$ cat src/rtl/load_store_unit_pkg.sv
// -----------------------------------------------------------------------------
// rv_lsu_pkg
// Shared definitions for the load/store unit: datapath widths, RV32I funct3
// encodings for memory accesses, and the LSU control state type.
// No ports (package).
// -----------------------------------------------------------------------------
package rv_lsu_pkg;

    localparam int XLEN   = 32;  // datapath width; only 32 is supported
    localparam int ADDR_W = 32;  // byte-address width

    // RV32I funct3 for loads; stores reuse F3_B/F3_H/F3_W.
    localparam logic [2:0] F3_B  = 3'b000;
    localparam logic [2:0] F3_H  = 3'b001;
    localparam logic [2:0] F3_W  = 3'b010;
    localparam logic [2:0] F3_BU = 3'b100;
    localparam logic [2:0] F3_HU = 3'b101;

    typedef enum logic [2:0] {
        IDLE     = 3'd0,
        REQ      = 3'd1,
        WAIT_RSP = 3'd2,
        WB       = 3'd3,
        ERR      = 3'd4
    } lsu_state_t;

endpackage

$ cat src/rtl/load_store_unit_if.sv
// -----------------------------------------------------------------------------
// lsu_req_if : execute-stage side of the LSU.
//   master (execute)  drives req_valid/req_is_store/req_funct3/req_addr/
//                     req_wdata/req_rd; observes req_ready, wb_valid/wb_rd/
//                     wb_data, lsu_err, busy.
//   slave  (LSU)      the mirror image.
// lsu_mem_if : data-memory side of the LSU.
//   master (LSU)      drives mem_req_valid/mem_we/mem_addr/mem_wdata/mem_wstrb;
//                     observes mem_req_ready, mem_rsp_valid, mem_rdata.
//   slave  (memory)   the mirror image.
// -----------------------------------------------------------------------------
interface lsu_req_if;
    import rv_lsu_pkg::*;

    logic              req_valid;
    logic              req_ready;
    logic              req_is_store;
    logic [2:0]        req_funct3;
    logic [ADDR_W-1:0] req_addr;
    logic [XLEN-1:0]   req_wdata;
    logic [4:0]        req_rd;
    logic              wb_valid;
    logic [4:0]        wb_rd;
    logic [XLEN-1:0]   wb_data;
    logic              lsu_err;
    logic              busy;

    modport master (
        output req_valid, req_is_store, req_funct3, req_addr, req_wdata, req_rd,
        input  req_ready, wb_valid, wb_rd, wb_data, lsu_err, busy
    );

    modport slave (
        input  req_valid, req_is_store, req_funct3, req_addr, req_wdata, req_rd,
        output req_ready, wb_valid, wb_rd, wb_data, lsu_err, busy
    );
endinterface

interface lsu_mem_if;
    import rv_lsu_pkg::*;

    logic              mem_req_valid;
    logic              mem_req_ready;
    logic              mem_we;
    logic [ADDR_W-1:0] mem_addr;
    logic [XLEN-1:0]   mem_wdata;
    logic [3:0]        mem_wstrb;
    logic              mem_rsp_valid;
    logic [XLEN-1:0]   mem_rdata;

    modport master (
        output mem_req_valid, mem_we, mem_addr, mem_wdata, mem_wstrb,
        input  mem_req_ready, mem_rsp_valid, mem_rdata
    );

    modport slave (
        input  mem_req_valid, mem_we, mem_addr, mem_wdata, mem_wstrb,
        output mem_req_ready, mem_rsp_valid, mem_rdata
    );
endinterface

$ cat src/rtl/load_store_unit_align.sv
// -----------------------------------------------------------------------------
// lsu_align : combinational lane logic for the LSU.
//   is_store    in   1     access is a store
//   funct3      in   3     RV32I memory funct3
//   offset      in   2     byte offset within the word (addr[1:0])
//   store_data  in   XLEN  store data (rs2)
//   load_word   in   XLEN  raw word returned by memory
//   lane_wdata  out  XLEN  store data replicated across lanes
//   lane_wstrb  out  4     byte enables for stores (0 for loads)
//   load_data   out  XLEN  load data shifted down and sign/zero extended
//   illegal     out  1     misaligned access or unsupported funct3
// -----------------------------------------------------------------------------
module lsu_align
    import rv_lsu_pkg::*;
(
    input  logic            is_store,
    input  logic [2:0]      funct3,
    input  logic [1:0]      offset,
    input  logic [XLEN-1:0] store_data,
    input  logic [XLEN-1:0] load_word,
    output logic [XLEN-1:0] lane_wdata,
    output logic [3:0]      lane_wstrb,
    output logic [XLEN-1:0] load_data,
    output logic            illegal
);

    logic [XLEN-1:0] shifted;

    // Store lanes and legality.
    always_comb begin
        // NOTE: every output gets a default before the case so no path can
        // leave it unassigned and infer a latch.
        lane_wdata = store_data;
        lane_wstrb = 4'b0000;
        illegal    = 1'b0;
        if (is_store) begin
            case (funct3)
                F3_B: begin
                    lane_wstrb = 4'b0001 << offset;
                    lane_wdata = {4{store_data[7:0]}};
                end
                F3_H: begin
                    lane_wstrb = 4'b0011 << {offset[1], 1'b0};
                    lane_wdata = {2{store_data[15:0]}};
                    illegal    = offset[0];
                end
                F3_W: begin
                    lane_wstrb = 4'b1111;
                    illegal    = |offset;
                end
                default: illegal = 1'b1;
            endcase
        end else begin
            case (funct3)
                F3_B, F3_BU: illegal = 1'b0;
                F3_H, F3_HU: illegal = offset[0];
                F3_W:        illegal = |offset;
                default:     illegal = 1'b1;
            endcase
        end
    end

    // Load extraction: bring the addressed lane down to bit 0, then extend.
    assign shifted = load_word >> {offset, 3'b000};

    always_comb begin
        load_data = shifted;
        case (funct3)
            F3_B:    load_data = {{(XLEN-8){shifted[7]}}, shifted[7:0]};
            F3_H:    load_data = {{(XLEN-16){shifted[15]}}, shifted[15:0]};
            F3_BU:   load_data = {{(XLEN-8){1'b0}}, shifted[7:0]};
            F3_HU:   load_data = {{(XLEN-16){1'b0}}, shifted[15:0]};
            default: load_data = shifted;
        endcase
    end

endmodule

$ cat src/rtl/load_store_unit.sv
// -----------------------------------------------------------------------------
// load_store_unit : memory-access stage between execute and the register file.
// One load/store in flight. Requests are accepted only in IDLE, issued to data
// memory with a valid/ready handshake, and loads return a one-cycle writeback.
//   clk   in  1            rising-edge clock
//   rst   in  1            synchronous reset, active-high
//   req   lsu_req_if.slave execute request, writeback, lsu_err, busy
//   mem   lsu_mem_if.master data-memory request and response
// All outputs are registered; req_ready is 1 in IDLE and busy is 1 elsewhere.
// -----------------------------------------------------------------------------
module load_store_unit
    import rv_lsu_pkg::*;
(
    input  logic       clk,
    input  logic       rst,
    lsu_req_if.slave   req,
    lsu_mem_if.master  mem
);

    lsu_state_t state;

    // Fields of the accepted request still needed after the accept edge.
    // Address and store data live on in the registered mem_* outputs.
    logic       cap_is_store;
    logic [2:0] cap_funct3;
    logic [1:0] cap_offset;
    logic [4:0] cap_rd;

    // The aligner looks at the live request while IDLE (to build the memory
    // request) and at the captured request afterwards (to extract load data).
    logic            sel_is_store;
    logic [2:0]      sel_funct3;
    logic [1:0]      sel_offset;
    logic [XLEN-1:0] lane_wdata;
    logic [3:0]      lane_wstrb;
    logic [XLEN-1:0] load_data;
    logic            illegal;

    assign sel_is_store = (state == IDLE) ? req.req_is_store  : cap_is_store;
    assign sel_funct3   = (state == IDLE) ? req.req_funct3    : cap_funct3;
    assign sel_offset   = (state == IDLE) ? req.req_addr[1:0] : cap_offset;

    lsu_align u_align (
        .is_store   (sel_is_store),
        .funct3     (sel_funct3),
        .offset     (sel_offset),
        .store_data (req.req_wdata),
        .load_word  (mem.mem_rdata),
        .lane_wdata (lane_wdata),
        .lane_wstrb (lane_wstrb),
        .load_data  (load_data),
        .illegal    (illegal)
    );

    // NOTE: all state and registered outputs use non-blocking assignments so
    // every register samples the pre-edge values regardless of statement order.
    always_ff @(posedge clk) begin
        if (rst) begin
            state             <= IDLE;
            cap_is_store      <= 1'b0;
            cap_funct3        <= 3'b000;
            cap_offset        <= 2'b00;
            cap_rd            <= 5'd0;
            req.req_ready     <= 1'b1;
            req.busy          <= 1'b0;
            req.lsu_err       <= 1'b0;
            req.wb_valid      <= 1'b0;
            req.wb_rd         <= 5'd0;
            req.wb_data       <= '0;
            mem.mem_req_valid <= 1'b0;
            mem.mem_we        <= 1'b0;
            mem.mem_addr      <= '0;
            mem.mem_wdata     <= '0;
            mem.mem_wstrb     <= 4'b0000;
        end else begin
            // Single-cycle pulses default low; wb_rd/wb_data hold.
            req.lsu_err  <= 1'b0;
            req.wb_valid <= 1'b0;

            case (state)
                IDLE: begin
                    if (req.req_valid) begin
                        cap_is_store  <= req.req_is_store;
                        cap_funct3    <= req.req_funct3;
                        cap_offset    <= req.req_addr[1:0];
                        cap_rd        <= req.req_rd;
                        req.req_ready <= 1'b0;
                        req.busy      <= 1'b1;
                        if (illegal) begin
                            state       <= ERR;
                            req.lsu_err <= 1'b1;
                        end else begin
                            state             <= REQ;
                            mem.mem_req_valid <= 1'b1;
                            mem.mem_we        <= req.req_is_store;
                            mem.mem_addr      <= {req.req_addr[ADDR_W-1:2], 2'b00};
                            mem.mem_wdata     <= lane_wdata;
                            mem.mem_wstrb     <= req.req_is_store ? lane_wstrb : 4'b0000;
                        end
                    end
                end

                REQ: begin
                    if (mem.mem_req_ready) begin
                        mem.mem_req_valid <= 1'b0;
                        if (cap_is_store) begin
                            state         <= IDLE;
                            req.req_ready <= 1'b1;
                            req.busy      <= 1'b0;
                        end else begin
                            state <= WAIT_RSP;
                        end
                    end
                end

                WAIT_RSP: begin
                    if (mem.mem_rsp_valid) begin
                        state        <= WB;
                        // x0 is never written, but rd/data are still presented.
                        req.wb_valid <= (cap_rd != 5'd0);
                        req.wb_rd    <= cap_rd;
                        req.wb_data  <= load_data;
                    end
                end

                WB, ERR: begin
                    state         <= IDLE;
                    req.req_ready <= 1'b1;
                    req.busy      <= 1'b0;
                end

                default: begin
                    state         <= IDLE;
                    req.req_ready <= 1'b1;
                    req.busy      <= 1'b0;
                end
            endcase
        end
    end

endmodule

$ cat src/flat_wrapper.sv
// flat-port wrapper written by rule: the top's interface ports become plain ports
module load_store_unit_flat import rv_lsu_pkg::*;
  (clk, rst, req_req_valid, req_req_is_store, req_req_funct3, req_req_addr, req_req_wdata, req_req_rd, req_req_ready, req_wb_valid, req_wb_rd, req_wb_data, req_lsu_err, req_busy, mem_mem_req_valid, mem_mem_we, mem_mem_addr, mem_mem_wdata, mem_mem_wstrb, mem_mem_req_ready, mem_mem_rsp_valid, mem_mem_rdata);
  lsu_req_if req_i ();
  lsu_mem_if mem_i ();
  input  logic clk;
  input  logic rst;
  input wire logic [$bits(req_i.req_valid)-1:0] req_req_valid;
  input wire logic [$bits(req_i.req_is_store)-1:0] req_req_is_store;
  input wire logic [$bits(req_i.req_funct3)-1:0] req_req_funct3;
  input wire logic [$bits(req_i.req_addr)-1:0] req_req_addr;
  input wire logic [$bits(req_i.req_wdata)-1:0] req_req_wdata;
  input wire logic [$bits(req_i.req_rd)-1:0] req_req_rd;
  output wire logic [$bits(req_i.req_ready)-1:0] req_req_ready;
  output wire logic [$bits(req_i.wb_valid)-1:0] req_wb_valid;
  output wire logic [$bits(req_i.wb_rd)-1:0] req_wb_rd;
  output wire logic [$bits(req_i.wb_data)-1:0] req_wb_data;
  output wire logic [$bits(req_i.lsu_err)-1:0] req_lsu_err;
  output wire logic [$bits(req_i.busy)-1:0] req_busy;
  output wire logic [$bits(mem_i.mem_req_valid)-1:0] mem_mem_req_valid;
  output wire logic [$bits(mem_i.mem_we)-1:0] mem_mem_we;
  output wire logic [$bits(mem_i.mem_addr)-1:0] mem_mem_addr;
  output wire logic [$bits(mem_i.mem_wdata)-1:0] mem_mem_wdata;
  output wire logic [$bits(mem_i.mem_wstrb)-1:0] mem_mem_wstrb;
  input wire logic [$bits(mem_i.mem_req_ready)-1:0] mem_mem_req_ready;
  input wire logic [$bits(mem_i.mem_rsp_valid)-1:0] mem_mem_rsp_valid;
  input wire logic [$bits(mem_i.mem_rdata)-1:0] mem_mem_rdata;
  assign req_i.req_valid = req_req_valid;
  assign req_i.req_is_store = req_req_is_store;
  assign req_i.req_funct3 = req_req_funct3;
  assign req_i.req_addr = req_req_addr;
  assign req_i.req_wdata = req_req_wdata;
  assign req_i.req_rd = req_req_rd;
  assign req_req_ready = req_i.req_ready;
  assign req_wb_valid = req_i.wb_valid;
  assign req_wb_rd = req_i.wb_rd;
  assign req_wb_data = req_i.wb_data;
  assign req_lsu_err = req_i.lsu_err;
  assign req_busy = req_i.busy;
  assign mem_mem_req_valid = mem_i.mem_req_valid;
  assign mem_mem_we = mem_i.mem_we;
  assign mem_mem_addr = mem_i.mem_addr;
  assign mem_mem_wdata = mem_i.mem_wdata;
  assign mem_mem_wstrb = mem_i.mem_wstrb;
  assign mem_i.mem_req_ready = mem_mem_req_ready;
  assign mem_i.mem_rsp_valid = mem_mem_rsp_valid;
  assign mem_i.mem_rdata = mem_mem_rdata;
  load_store_unit u_core (.clk(clk), .rst(rst), .req(req_i), .mem(mem_i));
endmodule
$ cat config.mk
export PLATFORM = asap7
export DESIGN_NAME = load_store_unit_flat
export DESIGN_NICKNAME = d
export VERILOG_FILES = /design/src/rtl/load_store_unit_pkg.sv /design/src/rtl/load_store_unit_if.sv /design/src/rtl/load_store_unit_align.sv /design/src/rtl/load_store_unit.sv /design/src/flat_wrapper.sv
export SDC_FILE = /design/constraint.sdc
export NUM_CORES = 1
export LEC_CHECK = 0
export ABC_AREA = 0
export BUFFER_PORTS_ARGS = -buffer_cell BUFx2_ASAP7_75t_R
export CAP_MARGIN = 25
export CORE_MARGIN = 1
export CORE_UTILIZATION = 40
export CORNER = BC
export CTS_CLUSTER_SIZE = 20
export DETAILED_ROUTE_END_ITERATION = 8
export PLACE_DENSITY = 0.71
export SETUP_SLACK_MARGIN = 10.0
export SYNTH_ARGS = -nofsm -noshare
export SYNTH_HDL_FRONTEND = slang
export SYNTH_SLANG_ARGS = --single-unit
export TNS_END_PERCENT = 10
$ cat constraint.sdc
# times in ps, capacitances in fF
create_clock -name clk -period 220 [get_ports clk]
set_input_delay 0 -clock clk [delete_from_list [all_inputs] [get_ports clk]]
set_output_delay 0 -clock clk [all_outputs]
set_load 10 [all_outputs]
# Yosys cells after proc, flatten, opt, wreduce, memory -nomap -nowiden

Cells that the tools add are included.

Flip-flop bits (word level): 123
Input port bits: 110
Logic and storage cells: 81

Shift operators: 3
Eq/ne operators: 11
Reductions and logical operators: 15
Mux-type cells: 31
Bitwise operators: 5

Operators by type and width:

| operator                                                              | number |
|---|---|
| 32-bit one-hot mux with 4 select lines                                | 1 |
| 32-bit one-hot mux with 2 select lines                                | 1 |
| 32-bit two-way mux                                                    | 1 |
| 32-bit by 5-bit right shift with 32-bit output                        | 1 |
| 3-bit two-way mux                                                     | 5 |
| 1-bit two-way mux                                                     | 12 |
| 1-bit one-hot mux with 3 select lines                                 | 4 |
| 4-bit one-hot mux with 3 select lines                                 | 1 |
| 3-bit one-hot mux with 3 select lines                                 | 1 |
| 4-bit two-way mux                                                     | 2 |
| 2-bit inequality test, second input constant                          | 4 |
| 4-bit AND reduction                                                   | 2 |
| 3-bit by 1-bit equality test with 1-bit output, second input constant | 2 |
| 3-bit by 2-bit equality test with 1-bit output, second input constant | 2 |
| 3-bit equality test, second input constant                            | 2 |
| 3-bit logical NOT                                                     | 2 |
| 3-bit AND reduction                                                   | 2 |
| 2-bit OR reduction                                                    | 3 |
| 3-bit OR reduction                                                    | 2 |
| 1-bit NOT                                                             | 5 |
| 5-bit nonzero test                                                    | 1 |
| 2-bit two-way mux                                                     | 2 |
| 2-bit AND reduction                                                   | 2 |
| 1-bit by 2-bit left shift with 4-bit output, first input constant     | 1 |
| 4 further kinds                                                       | 4 |

# Depth between registers and ports, before layout

Gate-level depths: netlist of the first run.

Depth after elaboration: 9
Depth in mapped cells: 10

# By module

A second synthesis of the first run with hierarchy kept.

Cells, all modules: 784
Area, all modules: 93.997 sq um

Modules (own cells, without submodules):

| module          | cells an instance | area an instance (sq um) | times used |
|---|---|---|---|
| load_store_unit | 568               | 74.052                   | 1 |
| lsu_align       | 216               | 19.945                   | 1 |

# Worst setup path after synthesis of the first run

Ideal clock, no wire load.

Path type: register to register
Start point: register u_core.state[2]
End point: register, netlist name u_core.mem.mem_wstrb[0]
Data arrival time: 215.6 ps
Path buffers: 1
Path slack: -11.0 ps
Stages on the path, launching flop included: 8
Cells stage by stage: DFFHQNx1 > AND3x4 > OR3x2 > AOI22x1 > OA21x2 > BUFx3 > AND5x1 > AO32x1

Word-level cells in the longest chain between the ends: 8

RTL lines:

| element                                           | RTL line                    | source |
|---|---|---|
| from (decl)                                       | load_store_unit.sv:20       | `lsu_state_t state;` |
| from (signal assigned)                            | load_store_unit.sv:59       | `state <= IDLE;` |
| from (signal assigned)                            | load_store_unit.sv:90       | `state <= ERR;` |
| from (signal assigned)                            | load_store_unit.sv:93       | `state <= REQ;` |
| 3-bit logical NOT *                               | -                           |  |
| 3-bit two-way mux                                 | load_store_unit.sv:40       | `assign sel_funct3 = (state == IDLE) ? req.req_funct3 : cap_funct3;` |
| 3-bit equality test, or another cell as far along | load_store_unit_align.sv:54 | `case (funct3)` |
| 2-bit OR reduction                                | load_store_unit_align.sv:54 |  |
| 1-bit one-hot mux with 3 select lines             | load_store_unit_align.sv:54 |  |
| 1-bit two-way mux                                 | load_store_unit_align.sv:36 | `if (is_store) begin` |
| 1-bit NOT (no source line)                        | -                           |  |
| 3-bit AND reduction (no source line)              | -                           |  |

Mark *: on every way between the ends. The rest lies on a longest branch, timed or not.
A chain may end at the register's enable or synchronous reset.

# Final worst setup path of the first run

Start point: register u_core.state[2]
End point: register, netlist name u_core.mem.mem_wdata[20]

Word-level cells in the longest chain between the ends: 8

RTL lines:

| element                                           | RTL line |
|---|---|
| 3-bit logical NOT *                               | - |
| 3-bit two-way mux                                 | load_store_unit.sv:40 |
| 3-bit equality test, or another cell as far along | load_store_unit_align.sv:54 |
| 2-bit OR reduction                                | load_store_unit_align.sv:54 |
| 1-bit one-hot mux with 3 select lines             | load_store_unit_align.sv:54 |
| 1-bit two-way mux                                 | load_store_unit_align.sv:36 |
| 1-bit NOT (no source line)                        | - |
| 3-bit AND reduction (no source line)              | - |

Marked as above.

==> flow_summary.yaml, run 1 <==
outcome:
  status: "finished, violations left"
  violations: "setup timing"
critical_path:
  r2r_start: "u_core.state[2]"
  crit_fanout: 8
  r2r_cells: 9
  cp-end-kind: "register"
  required_ps: 266
  critPathLaunchType: "register"
  r2r_slack_ps: -8
  regToRegEndpoint: "u_core.mem.mem_wdata[20]"
  worstPathArrival_ps: 274
  crit_type: "register to register"
global_route:
  grtUsagem2_pct: 22.9
  grt_max_degree: 47
  overflow: 0
  use_m3_pct: 21.8
  grt.busiest_layer: "M2"
  grt_use_m4_pct: 3.10
  grt_pass1_vias: 8811
  grt_pass1_wl_mm: 4.21
  track_usage_pct: 10.8
clock_network:
  clockBufferDepth: 2
  clk_pin_slew_ps: 12
  cts.sinks: 123
  cts-htree-levels: 4
  clockRootBuffer: "BUFx4"
  cts_tree: "done"
  cts-buffers-inserted: 17
  clk_latency_ps: 62
final_layout:
  post-route-util_pct: 64.4
  nNetsFinal: 1457
  diodes: 0
  multiInputGateArea_um2: 49.2
  stdcell_area_um2: 149
  drive_above_1_share_pct: 62.9
  fillers: 1003
  layout_commonest_cell: "BUFx2"
  final_cell_mix: "BUFx2, INVx1, DFFHQNx1, OA211x2, NAND2x1"
  regArea_um2: 35.9
  area_growth_pct: 57.1
synthesis:
  syn-instance-count: 748
  async_reset_ff_share_pct: 0
  synth_area_um2: 95.0
  ys_warn_count: 1
  syn_area_per_cell_um2: 0.127
  synth_cell_type_count: 36
  synthFlopType: "DFFHQNx1"
  ys_ff_latch: 123
  synth_seq_area_share_pct: 37.8
sta:
  slew_viol_final: 0
  tightest_slew_ps: 152
  finalSetupViolCount: 78
  finalHoldViolCount: 0
  finClkSkew_ps: 3.62
  rsz0062_at_grt: "true"
  fmax_mhz: 4390
  layout_min_cycle_time_ps: 228
  setup_slack_ps: -7.81
  post-route-period-util_pct: 104
  relSlewSlack_pct: 52.5
pwr:
  p_leak_nw: 97.2
  ir_drop_v: 0.0128
  powerDensity_nw_per_um2: 41500
route:
  via_per_inst: 6.64
  vias: 9769
  wirelength_mm: 3.09
  firstDrtPassIters: 4
  ant_nets: 0
  drc: 0
  first_iter_violations: 222
  wl_per_cell_um: 2.10
floorplanning:
  rows: 56
  pin_count: 221
  core_um2: 232
  start_util_pct: 41.0
  die_w_um: 17.4
  dieArea_um2: 303
  die_h_um: 17.4
placement:
  globalplace.congestion: 0.588
  port_buffers: 218
  post_dp_cell_area_um2: 116
  dp_hpwl_mm: 1.83
worst_hold_path:
  min_path_cells: 6
  hp-class: "input port to register"
  hp-start: "mem_mem_rdata[31]"
  hold_end: "u_core.req.wb_data[31]"
job:
  cap_violations: 0
-- worst max-delay path, cell delays in order (launching register included) --
cell	delay, ps
DFFHQNx2	52
NAND3x2	20
BUFx3	17
BUFx6f	12
OR3x1	13
AO221x2	27
BUFx6f	19
NAND2x1	8
OA211x2	27
AOI211x1	13
-- layout make-up --
type	instances	area share [%]
clock inverters	10	0.762
flip-flops and latches	123	24.1
well taps	112	2.19
repair buffers	634	33.0
clock buffers	22	3.02
inverters	134	3.94
tie cells	2	0.0586
multi-input cells	435	32.9
-- state kept, by name (all words and copies together), names as in the netlist --
signal / count
u_core.mem.mem_wdata: 32
u_core.req.wb_data: 32
u_core.mem.mem_addr: 30
u_core.cap_rd: 5
u_core.req.wb_rd: 5
u_core.mem.mem_wstrb: 4
u_core.cap_funct3: 3
u_core.state: 3
u_core.cap_offset: 2
u_core.cap_is_store: 1
u_core.mem.mem_req_valid: 1
u_core.mem.mem_we: 1
u_core.req.busy: 1
u_core.req.lsu_err: 1
u_core.req.req_ready: 1
u_core.req.wb_valid: 1
-- power by group --
group          switching, mW  internal [mW]  total [mW]
Clock                  0.404          0.602        1.01
Combinational           2.18           1.52        3.70
Sequential             0.140           1.35        1.49
-- synth_stat cells (2+ instances only) --
| library cell | count | share of area (%) |
|---|---|---|
| BUFx4f | 3 | 0.37 |
| AOI22x1 | 3 | 0.46 |
| AND4x2 | 2 | 0.25 |
| OAI21x1 | 10 | 1.2 |
| OR2x2 | 54 | 5.0 |
| NAND2x1 | 60 | 5.5 |
| AO32x1 | 4 | 0.49 |
| INVx1 | 134 | 6.2 |
| AO21x1 | 30 | 2.8 |
| AOI221x1 | 34 | 7.3 |
| OR3x1 | 30 | 2.8 |
| DFFHQNx1 | 123 | 38 |
| AOI211x1 | 9 | 1.7 |
| AO221x1 | 11 | 1.7 |
| AND5x1 | 2 | 0.25 |
| OA211x2 | 82 | 10 |
| BUFx3 | 10 | 0.92 |
| OR3x2 | 3 | 0.32 |
| OA21x2 | 18 | 1.9 |
| NAND3x2 | 2 | 0.61 |
| AND3x1 | 29 | 2.7 |
| BUFx6f | 3 | 0.46 |
| AOI21x1 | 15 | 1.8 |
| BUFx2 | 39 | 3.0 |
| AND2x2 | 13 | 1.2 |
| NOR2x1 | 8 | 0.74 |
| OAI22x1 | 8 | 1.2 |
-- metrics by stage --
step | setup TNS [ps] | worst slack (ps) | total power, mW | hold WS (ps) | instances
floorplan | 0 | 4.42 | 4.15 | 7.62 | 749
global placement | -171 | -4.69 | 4.83 | 21.2 | 1086
detailed placement | -395 | -8.19 | 4.84 | 21.5 | 1086
CTS | -69.8 | -3.75 | 6.05 | -22.1 | 1357
global route | -665 | -11.8 | 6.33 | 0.429 | 1472
finish | -249 | -7.81 | 6.19 | 1.33 | 1472
-- what timing repair did --
| item | CTS | global route |
|---|---|---|
| setup endpoints to repair | 99 | 101 |
| setup buffers | 10 | 3 |
| gates cloned | 2 | 0 |
| hold buffers | 227 | 112 |
| endpoints found under the hold margin | 110 | 76 |
| pin swaps | 24 | 26 |
| resized for setup | 17 | 4 |
-- layer usage --
layer	share of wire, %	wire length (µm)	vias up
M4	10	315	215
M6	0	0	0
M3	50	1540	692
M7	0	0	-
M1	-	-	3769
M2	33	1020	5091
M5	6.9	213	2
-- worst max path at each step --
stage,cells past startpoint,slack (ps),startpoint,endpoint
floorplan,7,4,u_core.state[2],u_core.req.wb_data[16]
global placement,7,-5,u_core.state[0],u_core.req.wb_data[19]
detailed placement,8,-8,u_core.state[0],u_core.mem.mem_addr[27]
CTS,8,-4,u_core.state[2],u_core.mem.mem_wdata[16]
global route,9,-12,u_core.state[1],u_core.mem.mem_wdata[19]
finish,9,-8,u_core.state[2],u_core.mem.mem_wdata[20]
-- cell families after synthesis --
family / count (synthesis) / synth area share [%]
AOI/OAI and AO/OA: 226 / 31.0
buffers and inverters: 190 / 11.2
and+or+nand+nor: 208 / 20.1
DFF: 123 / 37.8
other: 1 / 0.0460
(Power assumes the default switching activity.)
==> inputs of run 2 (changes only) <==
Settings changed: PLACE_DENSITY 0.71 to 0.68.
==> flow_summary.yaml, run 2 (synthesis gave the netlist of run 1 again) <==
outcome:
  status: "finished, violations left"
  violations: "hold timing, setup timing"
pwr:
  powerDensity_nw_per_um2: 42000
  switching_power_mw: 2.68
  combPwrFrac_pct: 57.8
  ir_drop_v: 0.0137
  p_leak_nw: 96.1
  swShare_pct: 43.1
  power.total_mw: 6.21
  seqPwrFrac_pct: 23.9
  clock_power_share_pct: 18.3
  p_int_mw: 3.54
clock_network:
  clockRootBuffer: "BUFx4"
  clk_pin_slew_ps: 12
  cts_tree: "done"
  clockBufferDepth: 2
  cts-htree-levels: 4
  clk_latency_ps: 62
  cts.sinks: 123
  cts-buffers-inserted: 17
placement:
  dp_hpwl_mm: 1.84
  globalplace.congestion: 0.589
  port_buffers: 218
  dp_slack_ps: -11.7
sta:
  layout_min_cycle_time_ps: 231
  relSlewSlack_pct: 60.0
  fmax_mhz: 4320
  finalSetupViolCount: 54
  rsz0062_at_grt: "true"
  post-route-period-util_pct: 105
  tns_ps: -230
  tightest_slew_ps: 128
  finalHoldViolCount: 1
  hold_ws_ps: -0.506
  setup_slack_ps: -11.5
  finClkSkew_ps: 4.16
  slew_viol_final: 0
floorplanning:
  start_util_pct: 41.0
  pin_count: 221
  die_w_um: 17.4
  dieArea_um2: 303
  rows: 56
  die_h_um: 17.4
  core_um2: 232
worst_hold_path:
  hold_end: "u_core.req.wb_data[29]"
  min_path_cells: 6
  hp-start: "mem_mem_rdata[29]"
  hp-class: "input port to register"
route:
  ant_nets: 0
  wl_per_cell_um: 2.10
  vias: 9707
  drc: 0
  drt-m2-wl_mm: 1.02
  via_per_inst: 6.68
  first_iter_violations: 216
  firstDrtPassIters: 5
  wirelength_mm: 3.06
  wl_m4_um: 306
  m3_length_mm: 1.54
job:
  cap_violations: 0
final_layout:
  post-route-util_pct: 63.8
  fillers: 1083
  area_growth_pct: 55.8
  nNetsFinal: 1439
  drive_above_1_share_pct: 62.4
  layout_commonest_cell: "BUFx2"
  top_regs: "u_core.mem.mem_wdata: 32 flops, u_core.req.wb_data: 32 flops, u_core.mem.mem_addr: 30 flops"
  final_cell_mix: "BUFx2, INVx1, DFFHQNx1, OA211x2, NAND2x1"
  diodes: 0
critical_path:
  r2r_slack_ps: -11
  crit_type: "register to register"
  crit_fanout: 8
  r2r_start: "u_core.state[0]"
  regToRegEndpoint: "u_core.mem.mem_wdata[22]"
  r2r_cells: 9
  required_ps: 267
  cp-end-kind: "register"
  worstPathArrival_ps: 278
  critPathLaunchType: "register"
  startpoint: "u_core.state[0]"
global_route:
  grt_use_m4_pct: 2.88
  grt_pass1_vias: 8620
  grtUsagem2_pct: 23.2
  use_m3_pct: 21.9
  grt_max_degree: 49
  track_usage_pct: 10.8
  overflow: 0
  grt.busiest_layer: "M2"
  grt_pass1_wl_mm: 4.21
-- run 2: changes by cell type in the layout (fill, tap and decap cells not counted), sizes merged --
| cell | delta |
|---|---|
| AND3 | -1 |
| BUF | -11 |
| INV | -6 |
-- run 2: final cells by class --
cell class / count / area (µm²) / share of cell area (%)
clock buffers: 28 / 5.83 / 3.94
clock inverters: 4 / 0.569 / 0.384
inverters: 134 / 5.88 / 3.97
multi-input cells: 434 / 49.0 / 33.1
flip-flops and latches: 123 / 35.9 / 24.3
well taps: 112 / 3.27 / 2.21
tie cells: 2 / 0.0875 / 0.0591
repair buffers: 617 / 47.5 / 32.1
-- run 2: power by group through the flow --
stage                     clock (mW)  sequential [mW]  combinational [mW]
after floorplan                    0             1.50                2.65
after global placement             0             1.51                3.27
after detailed placement           0             1.51                3.27
final                           1.13             1.49                3.59
after CTS                       1.14             1.48                3.48
after global routing            1.17             1.50                3.69
-- run 2: layer usage --
layer	share of wire, %	vias up
M5	6.0	2
M2	33	4975
M6	0.033	2
M1	-	3730
M7	0.098	-
M4	10	218
M3	50	780
-- run 2: worst max path at each step --
stage | end | depth (start not counted)
final | u_core.mem.mem_wdata[22] | 9
after global routing | u_core.mem.mem_wdata[22] | 9
after CTS | u_core.mem.mem_wdata[19] | 9
after detailed placement | u_core.req.wb_data[18] | 7
after global placement | u_core.req.wb_data[21] | 7
after floorplan | u_core.req.wb_data[16] | 7
-- run 2: repair_timing --
action | 4_1_cts | 5_1_grt
pin swaps | 52 | 31
hold endpoints to repair | 109 | 72
gates cloned | 1 | 0
setup endpoints to repair | 99 | 101
hold buffers | 224 | 111
resized for setup | 14 | 5
setup buffers | 7 | 1
-- run 2: worst max-delay path, stage by stage (launching register included) --
cell and delay, ps:
DFFHQNx2 50, NAND3x2 22, BUFx3 18, BUFx6f 13
OR3x1 13, AO221x2 30, BUFx6f 19, NAND2x1 7
OA211x2 28, AOI211x1 12
-- run 2: through the flow --
step           cell area [µm²]  cells
6_report                   148   1454
5_1_grt                    148   1454
4_1_cts                    140   1342
3_5_place_dp               116   1078
3_3_place_gp               116   1078
2_1_floorplan             95.7    749
